`config.mk`:
```
export PLATFORM = ihp-sg13g2
export DESIGN_NAME = updown_mod_counter
export DESIGN_NICKNAME = d
export VERILOG_FILES = /design/src/rtl/counter_pkg.sv /design/src/rtl/count_prescaler.sv /design/src/rtl/updown_mod_counter.sv
export SDC_FILE = /design/constraint.sdc
export NUM_CORES = 1
export LEC_CHECK = 0
export ABC_AREA = 1
export BUFFER_PORTS_ARGS = -buffer_cell sg13g2_buf_2
export CORE_AREA = 17 17 80 83
export CTS_BUF_LIST = sg13g2_buf_8
export CTS_CLUSTER_DIAMETER = 120
export CTS_CLUSTER_SIZE = 7
export DETAILED_ROUTE_END_ITERATION = 7
export DIE_AREA = 0 0 97 100
export HOLD_SLACK_MARGIN = 0.08
export MAX_ROUTING_LAYER = Metal4
export PLACE_DENSITY_LB_ADDON = 0.1
export SLEW_MARGIN = 20
export SYNTH_ARGS = -nofsm -noshare
export SYNTH_HDL_FRONTEND = slang
export SYNTH_SLANG_ARGS = --single-unit
```
`constraint.sdc`:
```
create_clock -name clk -period 2.2 [get_ports clk]
set_input_delay 0.44 -clock clk [delete_from_list [all_inputs] [get_ports clk]]
set_output_delay 0.44 -clock clk [all_outputs]
set_load 0.05 [all_outputs]
```
`src/rtl/counter_pkg.sv`:
```
// Shared constants and parameter-legality check for the up/down modulo counter.
// Imported by the counter top level and its prescaler.
package counter_pkg;

  localparam logic DIR_UP    = 1'b1;
  localparam logic DIR_DOWN  = 1'b0;
  localparam logic MODE_WRAP = 1'b0;
  localparam logic MODE_SAT  = 1'b1;

  // MODULUS may equal 2**WIDTH, so the bound is computed in 64 bits.
  function automatic bit params_legal(input int width, input longint modulus, input int prescale);
    return (width >= 2) && (width <= 32) &&
           (modulus >= 2) && (modulus <= (longint'(1) << width)) &&
           (prescale >= 1) && (prescale <= 256);
  endfunction

endpackage

```
`src/rtl/count_prescaler.sv`:
```
// Step-enable generator: ticks on the PRESCALE-th enabled cycle, holds while en is low.
// With PRESCALE=1 the counter stays at 0 and tick follows en combinationally.
module count_prescaler
  import counter_pkg::*;
#(
  parameter int PRESCALE = 1
) (
  input  logic clk,
  input  logic rst,
  input  logic en,
  input  logic clr,
  output logic tick
);

  localparam int            CW   = (PRESCALE > 1) ? $clog2(PRESCALE) : 1;
  localparam logic [CW-1:0] LAST = CW'(PRESCALE - 1);

  logic [CW-1:0] cnt_q;
  logic [CW-1:0] cnt_d;

  assign tick = en && (cnt_q == LAST);

  always_comb begin
    cnt_d = cnt_q;
    if (clr || tick) begin
      cnt_d = '0;
    end else if (en) begin
      cnt_d = cnt_q + 1'b1;
    end
  end

  always_ff @(posedge clk) begin
    if (rst) begin
      cnt_q <= '0;
    end else begin
      cnt_q <= cnt_d;
    end
  end

endmodule

```
`src/rtl/updown_mod_counter.sv`:
```
// Up/down modulo-MODULUS counter with prescaler, wrap/saturate mode, parallel load,
// mirrored down count, terminal-count flag and a registered wrap pulse.
module updown_mod_counter
  import counter_pkg::*;
#(
  parameter int     WIDTH    = 4,
  parameter longint MODULUS  = 16,
  parameter int     PRESCALE = 1
) (
  input  logic             clk,
  input  logic             rst,
  input  logic             en,
  input  logic             up_dn,
  input  logic             sat,
  input  logic             load,
  input  logic [WIDTH-1:0] load_val,
  output logic [WIDTH-1:0] ucount,
  output logic [WIDTH-1:0] dcount,
  output logic             tc,
  output logic             wrap
);

  if (!params_legal(WIDTH, MODULUS, PRESCALE)) begin : g_bad_params
    $error("updown_mod_counter: illegal WIDTH/MODULUS/PRESCALE combination");
  end

  // One extra bit so MODULUS = 2**WIDTH is representable.
  localparam logic [WIDTH:0] MOD_X = (WIDTH+1)'(MODULUS);
  localparam logic [WIDTH:0] MAX_X = (WIDTH+1)'(MODULUS - 1);

  logic [WIDTH-1:0] ucount_q;
  logic [WIDTH-1:0] ucount_d;
  logic             wrap_q;
  logic             wrap_d;
  logic             step;
  logic [WIDTH:0]   cur_x;
  logic [WIDTH:0]   ld_x;
  logic [WIDTH:0]   inc_x;
  logic [WIDTH:0]   dec_x;

  // A load also restarts the prescale interval.
  count_prescaler #(
    .PRESCALE (PRESCALE)
  ) u_prescaler (
    .clk  (clk),
    .rst  (rst),
    .en   (en),
    .clr  (load),
    .tick (step)
  );

  assign cur_x = {1'b0, ucount_q};
  assign ld_x  = {1'b0, load_val};
  assign inc_x = cur_x + 1'b1;
  assign dec_x = cur_x - 1'b1;

  always_comb begin
    ucount_d = ucount_q;
    wrap_d   = 1'b0;
    if (load) begin
      ucount_d = (ld_x >= MOD_X) ? WIDTH'(MAX_X) : load_val;
    end else if (step) begin
      if (up_dn == DIR_UP) begin
        if (cur_x == MAX_X) begin
          if (sat != MODE_SAT) begin
            ucount_d = '0;
            wrap_d   = 1'b1;
          end
        end else begin
          ucount_d = WIDTH'(inc_x);
        end
      end else begin
        if (cur_x == '0) begin
          if (sat != MODE_SAT) begin
            ucount_d = WIDTH'(MAX_X);
            wrap_d   = 1'b1;
          end
        end else begin
          ucount_d = WIDTH'(dec_x);
        end
      end
    end
  end

  always_ff @(posedge clk) begin
    if (rst) begin
      ucount_q <= '0;
      wrap_q   <= 1'b0;
    end else begin
      ucount_q <= ucount_d;
      wrap_q   <= wrap_d;
    end
  end

  assign ucount = ucount_q;
  assign wrap   = wrap_q;
  assign dcount = WIDTH'(MAX_X - cur_x);
  assign tc     = (up_dn == DIR_UP) ? (cur_x == MAX_X) : (cur_x == '0);

endmodule

```
# ---- Word level (Yosys, flattened, before mapping)
# Cells that the tools add are included.
dict set report classes {
  n_bitwise 2
  n_eq_ne 3
  n_mux 13
  addsub 4
  magnitude_cmp 1
  reduce_logical 7
}
# op n
set ops {}
lappend ops {{4-bit 2-to-1 mux} 8}
lappend ops {{4-bit != test (second input constant)} 2}
lappend ops {{4-bit by 5-bit >= comparator with 1-bit output (second input constant)} 1}
lappend ops {{5-bit logical NOT} 1}
lappend ops {{1-bit 2-to-1 mux} 5}
lappend ops {{4-bit by 1-bit adder with 4-bit output (second input constant)} 1}
lappend ops {{4-bit equality test (second input constant)} 1}
lappend ops {{4-bit by 1-bit subtractor with 4-bit output (second input constant)} 1}
lappend ops {{4-bit subtractor (first input constant)} 1}
lappend ops {{3-bit AND reduction} 1}
lappend ops {{3-bit OR reduction} 1}
lappend ops {{1-bit NOT} 2}
lappend ops {{2-bit nonzero test} 1}
lappend ops {{2-bit OR reduction} 1}
lappend ops {{1-bit adder (second input constant)} 1}
lappend ops {{1-bit logical AND} 1}
lappend ops {{1-bit logical OR} 1}
dict set report word_totals {
  regBits 6
  input_bits 10
  word_cells 33
}

# ---- Longest topological paths before layout
# Gate-level depths: netlist (run 1).
dict set report depth {
  word_depth 5
  ltp_mapped 9
  mapped_depth_nobuf 9
}

# ---- Modules after synthesis
# A second synthesis (run 1) with hierarchy kept.
dict set report hier_totals {
  hier_cells 72
  area_unflattened_um2 851.0
}
# module cells_per_inst area_each_um2 n_inst
set modules_own_cells {}
lappend modules_own_cells {updown_mod_counter 63 729.4 1}
lappend modules_own_cells {count_prescaler 9 121.6 1}

# ---- Least setup slack after synthesis (run 1)
# No wires, ideal clock.
dict set report synth_path {
  path_kind {register to output}
  from {register ucount_q[2], in the netlist ucount[2]}
  to {output tc}
  slack_ns 0.852
  t_arrival_ns 0.908
  stages_incl_launch_ff 4
  cell_sequence {dfrbpq_1 -> inv_2 -> nand4_1 -> nand2_1}
}
dict set report synth_between {
  elab_chain_len 2
}
# element line
set synth_rtl {}
lappend synth_rtl {{start, declared} updown_mod_counter.sv:31} ;# logic [WIDTH-1:0] ucount_q;
lappend synth_rtl {{start signal, assigned} updown_mod_counter.sv:90} ;# ucount_q <= ucount_d;
lappend synth_rtl {{4-bit equality test or 5-bit logical NOT (tied branches)} updown_mod_counter.sv:98} ;# assign tc = (up_dn == DIR_UP) ? (cur_x == MAX_X) : (cur_x == '0);
lappend synth_rtl {{1-bit 2-to-1 mux (*)} updown_mod_counter.sv:98}
lappend synth_rtl {{end, declared} updown_mod_counter.sv:19} ;# output logic tc,
# Mark *: on every way between the ends. The rest lies on a longest branch, timed or not.

# ---- Worst setup path after layout (run 1)
dict set report layout_path {
  from {input up_dn}
  to {output tc}
}
dict set report layout_between {
  elab_chain_len 1
}
# element line
set layout_rtl {}
lappend layout_rtl {{start, declared} updown_mod_counter.sv:13} ;# input logic up_dn,
lappend layout_rtl {{1-bit 2-to-1 mux} updown_mod_counter.sv:98}
# Every way passes these cells.

==> results of run 1 <==
## per-layer routing
metal   up-vias  wire length, um
Metal5        -                0
Metal4        0                2
Metal3        2              912
Metal2      173              899
Metal1      268                -
## layout make-up
type	instances	area share (%)
flip-flops and latches	6	27.00
repair buffers	19	15.83
inverters	11	6.167
clock buffers	3	6.500
tie cells	6	4.000
multi-input cells	51	40.50
## placed cells by master, fill, tap and decap left out
master / Yosys / layout
nand2_2: 2 / 2
a21oi_1: 2 / 2
nor2b_1: 3 / 3
nor3_1: 2 / 2
inv_1: 7 / 7
o21ai_1: 1 / 1
nand4_1: 1 / 1
tiehi: 1 / 6
nor2_1: 4 / 4
inv_2: 4 / 4
nand3_1: 10 / 10
nand2_1: 20 / 20
buf_8: 0 / 3
xnor2_1: 2 / 2
nand2b_1: 1 / 1
nor2_2: 3 / 3
buf_2: 0 / 19
dfrbpq_1: 6 / 6
## state kept, by name, indices dropped and copies added, names as in the netlist
signal / flops
u_prescaler.cnt_q: 1
ucount: 4
wrap: 1
## kinds of logic (layout without fill, tap and decap cells)
| logic type | after synthesis | count (layout) |
|---|---|---|
| and+or+nand+nor | 46 | 46 |
| buffers and inverters | 11 | 33 |
| DFF | 6 | 6 |
| AOI/OAI and AO/OA | 3 | 3 |
| xor gates and xnor gates | 2 | 2 |
| other | 1 | 6 |
## how the worst max path moves through the flow
stage | to | slack (ps) | cells past startpoint
3_5_place_dp | tc | 810 | 6
6_report | tc | 810 | 6
2_1_floorplan | tc | 850 | 3
4_1_cts | tc | 800 | 6
5_1_grt | tc | 730 | 6
3_3_place_gp | tc | 820 | 5
## power by group through the flow
stage / Sequential, W / Clock (W) / Combinational [W]
floorplan: 0.000177 / 0 / 0.0000524
global placement: 0.000166 / 0 / 0.0000917
detailed placement: 0.000167 / 0 / 0.0000913
CTS: 0.000166 / 0.000138 / 0.0000915
global route: 0.000166 / 0.000145 / 0.0000996
finish: 0.000165 / 0.000133 / 0.0000898
## through the flow
stage | total power, W | worst slack [ps] | hold WS [ps]
2_1_floorplan | 0.0002294 | 851.8 | 255.6
3_3_place_gp | 0.0002580 | 815.5 | 274.7
3_5_place_dp | 0.0002579 | 806.4 | 275.2
4_1_cts | 0.0003956 | 803.3 | 281.8
5_1_grt | 0.0004107 | 727.8 | 289.8
6_report | 0.0003883 | 805.8 | 273.3
## critical path: cells and delay by family
family                 cells  cell delay (ps)
and+or+nand+nor            3              260
buffers and inverters      3              270
==> impl_metrics.env, run 1 <==
export IMPL_synth_compound_area_share_pct=3.363
export IMPL_cts_buffer_depth=2
export IMPL_synth_comb_area_leader="simple AND/OR/NAND/NOR gates"
export IMPL_post_cts_resize_count=0
export IMPL_synth_most_common_cell="nand2_1"
export IMPL_setup_tns_ps=0
export IMPL_cp_slowest_stage_delay_ps=160
export IMPL_antenna_left=0
export IMPL_crit_required_ps=1760
export IMPL_swShare_pct=25.82
export IMPL_pwr_share_comb_pct=23.1
export IMPL_h_tree_depth=1
export IMPL_grt_pass1_wl_um=2952
export IMPL_die_y_um=100
export IMPL_routedWlPerCell_um=18.91
export IMPL_cp_cell_sequence="buf_2, inv_2, nor2_2, nand3_1, nand2_1, buf_2"
export IMPL_seqPwrFrac_pct=42.5
export IMPL_reg2reg_slack_ps=1190
export IMPL_p_per_area_nw_per_um2=356.7
export IMPL_busiest_layer="Metal2"
export IMPL_relSlewSlack_pct=92.66
export IMPL_placedInstanceArea_um2=1018
export IMPL_ys_top_cells_by_count="nand2_1 (20), nand3_1 (10), inv_1 (7)"
export IMPL_startpoint="up_dn"
export IMPL_cts_setup_buffers=0
export IMPL_cts_tree="done"
export IMPL_min_path_type="reg -> reg"
export IMPL_first_iter_violations=23
export IMPL_holdPathEnd="u_prescaler.cnt_q$_SDFFE_PP0P_"
export IMPL_track_usage_pct=4.165
export IMPL_hp_start="u_prescaler.cnt_q$_SDFFE_PP0P_"
export IMPL_register_area_um2=293.9
export IMPL_vias=443
export IMPL_clkPwrFrac_pct=34.3
export IMPL_cp_common_cell="buf_2"
export IMPL_initial_core_util_pct=21.44
export IMPL_startpoint_type="input port"
export IMPL_finish_instance_area_um2=1089
export IMPL_routabilityCongestion=0.6058
export IMPL_synth_top_area_share_pct=36.32
export IMPL_netlist_area_um2=809.2
export IMPL_synth_xor_area_share_pct=3.587
export IMPL_finalNetCount=108
export IMPL_gr_usage_metal3_pct=4.823
export IMPL_antenna_found_initial=0
export IMPL_synthTopCellsByArea="dfrbpq_1 (36%), nand2_1 (18%), nand3_1 (11%)"
export IMPL_period_needed_ps=1394
export IMPL_rsz0062_at_grt="false"
export IMPL_cpMaxStageDelayCell="buf_2"
export IMPL_metal2_usage_pct=7.405
export IMPL_synthFlopType="dfrbpq_1"
export IMPL_synth_top_area_cell="dfrbpq_1"
export IMPL_hpwl_um=1544
export IMPL_yosysSeqAreaShare_pct=36.32
export IMPL_drv_fanout=0
export IMPL_grt_overflow_total=0
export IMPL_drt_total_wl_um=1815
export IMPL_grt_pass1_vias=491
export IMPL_report_final_slew_viol_count=0
export IMPL_drive_above_1_share_pct=32.29
export IMPL_hold_depth=2
export IMPL_antennaDiodeCount=0
export IMPL_fmax_mhz=717.2
export IMPL_drtPass1Iterations=2
export IMPL_worstPathMaxFanout=5
export IMPL_synthMuxAreaShare_pct=0
export IMPL_setup_viol=0
export IMPL_synth_simple_area_share_pct=47.53
export IMPL_die_w_um=97
export IMPL_fin_util_pct=28.85
export IMPL_fin_skew_ps=1.004
export IMPL_r2r_start="ucount[0]$_SDFFE_PP0P_"
export IMPL_coreArea_um2=3774
export IMPL_post_route_period_util_pct=63.37
export IMPL_fillers=291
export IMPL_drv_cap=0
export IMPL_worstRegToRegCells=7
export IMPL_cts_made_buffers=3
export IMPL_postCtsHoldBufs=0
export IMPL_num_rows=16
export IMPL_synth_seq_cells=6
export IMPL_drc_errors=0
export IMPL_multi_input_comb_area_um2=440.9
export IMPL_crit_type="in -> out"
export IMPL_syn_avg_cell_area_um2=11.73
export IMPL_worst_pin_slew_ps=184.1
export IMPL_die_area_um2=9700
export IMPL_crit_path_end_kind="output pin"
export IMPL_cts_sinks=6
export IMPL_hold_violations=0
export IMPL_p_int_w=0.0002878
export IMPL_clk_latency_ps=120
export IMPL_syn_to_final_growth_pct=34.53
export IMPL_status="completed"
export IMPL_synth_cells=69
export IMPL_vias_per_cell=4.615
export IMPL_io_pin_count=20
export IMPL_arrival_ps=950
export IMPL_peakVddDrop_mv=0.8779
export IMPL_instances_no_fill=96
export IMPL_path_clk_slew_ps=20
export IMPL_numPortBuffers=19
export IMPL_clock_root_buffer="buf_8"
export IMPL_tapCellCount=0
export IMPL_yosysUniqueCellTypes=16
export IMPL_p_leak_nw=166.4
export IMPL_netSwitchingPower_w=0.0001003
export IMPL_dp_cells=93
export IMPL_ys_warn_count=1
export IMPL_use_metal4_pct=0
export IMPL_grt_max_degree=9
export IMPL_r2r_end="ucount[1]$_SDFFE_PP0P_"
No activity file was read; power rests on OpenSTA's default activity.
==> inputs of run 2 (changes only) <==
Settings changed: ABC_AREA 1 to 0.
Clock period 2.2 ns to 1.5 ns, I/O delays scaled along.
==> impl_metrics.env, run 2 <==
export IMPL_largest_reg_flops=4
export IMPL_report_final_slew_viol_count=0
export IMPL_synth_top_area_cell="dfrbpq_1"
export IMPL_mostFrequentLayoutCells="buf_2 (19), inv_1 (8), dfrbpq_1 (6), tiehi (6), a21oi_1 (5)"
export IMPL_startpoint_type="flip-flop"
export IMPL_path_buf_inv=1
export IMPL_drtPass1Iterations=4
export IMPL_crit_required_ps=1200
export IMPL_fin_ws_ps=283.1
export IMPL_p_leak_nw=172.6
export IMPL_cpLargestDelayFamily="flip-flops"
export IMPL_clock_root_buffer="buf_8"
export IMPL_vias=389
export IMPL_min_path_type="reg -> reg"
export IMPL_syn_avg_cell_area_um2=14.69
export IMPL_grt_pass1_wl_um=2534
export IMPL_hold_violations=0
export IMPL_drv_cap=0
export IMPL_reg2reg_slack_ps=330
export IMPL_worst_pin_slew_ps=367.8
export IMPL_cts_tree="done"
export IMPL_whs_ps=277.9
export IMPL_setup_viol=0
export IMPL_fmax_mhz=821.8
export IMPL_hp_start="u_prescaler.cnt_q$_SDFFE_PP0P_"
export IMPL_die_y_um=100
export IMPL_routabilityCongestion=0.5698
export IMPL_fillers=281
export IMPL_drt_total_wl_um=1692
export IMPL_dp_cells=75
export IMPL_grt_max_degree=9
export IMPL_path_clk_slew_ps=20
export IMPL_post_route_period_util_pct=81.12
export IMPL_rsz0062_at_grt="false"
export IMPL_peakVddDrop_mv=0.8474
export IMPL_setup_tns_ps=0
export IMPL_finalNetCount=90
export IMPL_grt_overflow_total=0
export IMPL_first_iter_violations=32
export IMPL_post_cts_resize_count=0
export IMPL_num_rows=16
export IMPL_drc_errors=0
export IMPL_synthFlopType="dfrbpq_1"
export IMPL_status="completed"
export IMPL_routedWlPerCell_um=21.69
export IMPL_numPortBuffers=19
export IMPL_ys_warn_count=1
export IMPL_fin_util_pct=27.26
export IMPL_cp_cell_sequence="and4_2, mux2_1, buf_2"
export IMPL_metal4_length_um=0
export IMPL_antennaDiodeCount=0
export IMPL_synth_top_area_share_pct=39.23
export IMPL_crit_path_end_kind="output pin"
export IMPL_wirelength_metal2_um=1007
export IMPL_coreArea_um2=3774
export IMPL_hpwl_um=1445
export IMPL_ys_top_cells_by_count="inv_1 (8), dfrbpq_1 (6), a21oi_1 (5)"
export IMPL_period_needed_ps=1217
export IMPL_vias_per_cell=4.987
export IMPL_drv_fanout=0
export IMPL_cpMaxStageDelayCell="dfrbpq_1"
export IMPL_netlist_area_um2=749.3
export IMPL_io_pin_count=20
export IMPL_cts_sinks=6
export IMPL_synthTopCellsByArea="dfrbpq_1 (39%), nor4_2 (8.7%), a21oi_1 (6.1%)"
export IMPL_tapCellCount=0
export IMPL_grt_pass1_vias=385
export IMPL_track_usage_pct=3.711
export IMPL_hold_depth=2
export IMPL_fin_skew_ps=0.8890
export IMPL_synth_most_common_cell="inv_1"
export IMPL_holdPathEnd="u_prescaler.cnt_q$_SDFFE_PP0P_"
export IMPL_p_per_area_nw_per_um2=511.6
export IMPL_die_w_um=97
export IMPL_antenna_found_initial=0
export IMPL_pre_cts_ws_ps=209.3
export IMPL_cts_made_buffers=3
export IMPL_register_area_um2=293.9
export IMPL_postCtsHoldBufs=0
export IMPL_wl_metal3_um=684
export IMPL_relSlewSlack_pct=85.33
export IMPL_yosysSeqAreaShare_pct=39.23
export IMPL_yosysUniqueCellTypes=21
export IMPL_cp_slowest_stage_delay_ps=270
export IMPL_r2r_end="ucount[2]$_SDFFE_PP0P_"
export IMPL_synth_cells=51
export IMPL_drive_above_1_share_pct=33.33
export IMPL_clk_latency_ps=120
export IMPL_multi_input_comb_area_um2=404.6
export IMPL_synth_seq_cells=6
export IMPL_die_area_um2=9700
export IMPL_antenna_left=0
export IMPL_crit_type="reg -> out"
export IMPL_syn_to_final_growth_pct=37.29
export IMPL_r2r_start="ucount[0]$_SDFFE_PP0P_"
export IMPL_worstPathMaxFanout=8
export IMPL_arrival_ps=920
export IMPL_worstRegToRegCells=4
export IMPL_cts_buffer_depth=2
export IMPL_final_common_cell="buf_2"
export IMPL_cts_setup_buffers=0
export IMPL_initial_core_util_pct=19.86
export IMPL_instances_no_fill=78
export IMPL_h_tree_depth=1
run 2: cell types whose count changed after synthesis, moves of 3 or more:
| cell | previous run | this run |
|---|---|---|
| a21oi_1 | 2 | 5 |
| inv_2 | 4 | 0 |
| nor4_2 | 0 | 3 |
| nand2_1 | 20 | 3 |
| nand3_1 | 10 | 1 |
| nor2_2 | 3 | 0 |
run 2: layout make-up:
class                           instances  area share (%)
Multi-Input combinational cell         36           39.33
Sequential cell                         6           28.57
Timing Repair Buffer                   19           16.75
Clock buffer                            3           6.878
Inverter                                8           4.233
Tie cell                                6           4.233
run 2: tightest hold or removal path, stage by stage (launching register included):
cell      delay [ps]
dfrbpq_1         170
inv_1             30
nor3_1            40
run 2: how the worst max path moves through the flow:
stage / depth (start not counted) / slack [ps] / endpoint / start
global placement: 5 / 210 / ucount[2]$_SDFFE_PP0P_ / up_dn
global route: 4 / 220 / ucount[0]$_SDFFE_PP0P_ / ucount[0]$_SDFFE_PP0P_
detailed placement: 5 / 210 / ucount[1]$_SDFFE_PP0P_ / up_dn
floorplan: 2 / 280 / tc / ucount[3]$_SDFFE_PP0P_
CTS: 3 / 260 / tc / ucount[0]$_SDFFE_PP0P_
finish: 3 / 280 / tc / ucount[0]$_SDFFE_PP0P_
run 2: cell families (layout without fill, tap and decap cells):
logic type,count (synthesis),in the layout,share of synthesized area [%]
AND/OR/NAND/NOR,25,25,36.80
AO/OA/AOI/OAI,9,9,12.83
buffers and inverters,8,30,5.811
flip-flops,6,6,39.23
other,1,6,0.9685
XOR/XNOR,1,1,1.937
multiplexers,1,1,2.421
run 2: report_power, final:
group / internal [W] / switching, W
sequential: 0.000227 / 0.00000831
clock: 0.000146 / 0.0000494
combinational: 0.0000327 / 0.0000623
total: 0.000406 / 0.000120
run 2: layer usage:
layer / part of all wire [%] / track usage, %
Metal4: 0 / 0
Metal2: 60 / 6.446
Metal3: 40 / 4.406
Metal5: 0 / -
run 2: per-stage QoR:
| stage | power (W) | instance area, um2 |
|---|---|---|
| floorplan | 0.0002990 | 785.6 |
| global placement | 0.0003338 | 958.0 |
| detailed placement | 0.0003331 | 958.0 |
| CTS | 0.0005339 | 1029 |
| global route | 0.0005489 | 1029 |
| finish | 0.0005263 | 1029 |
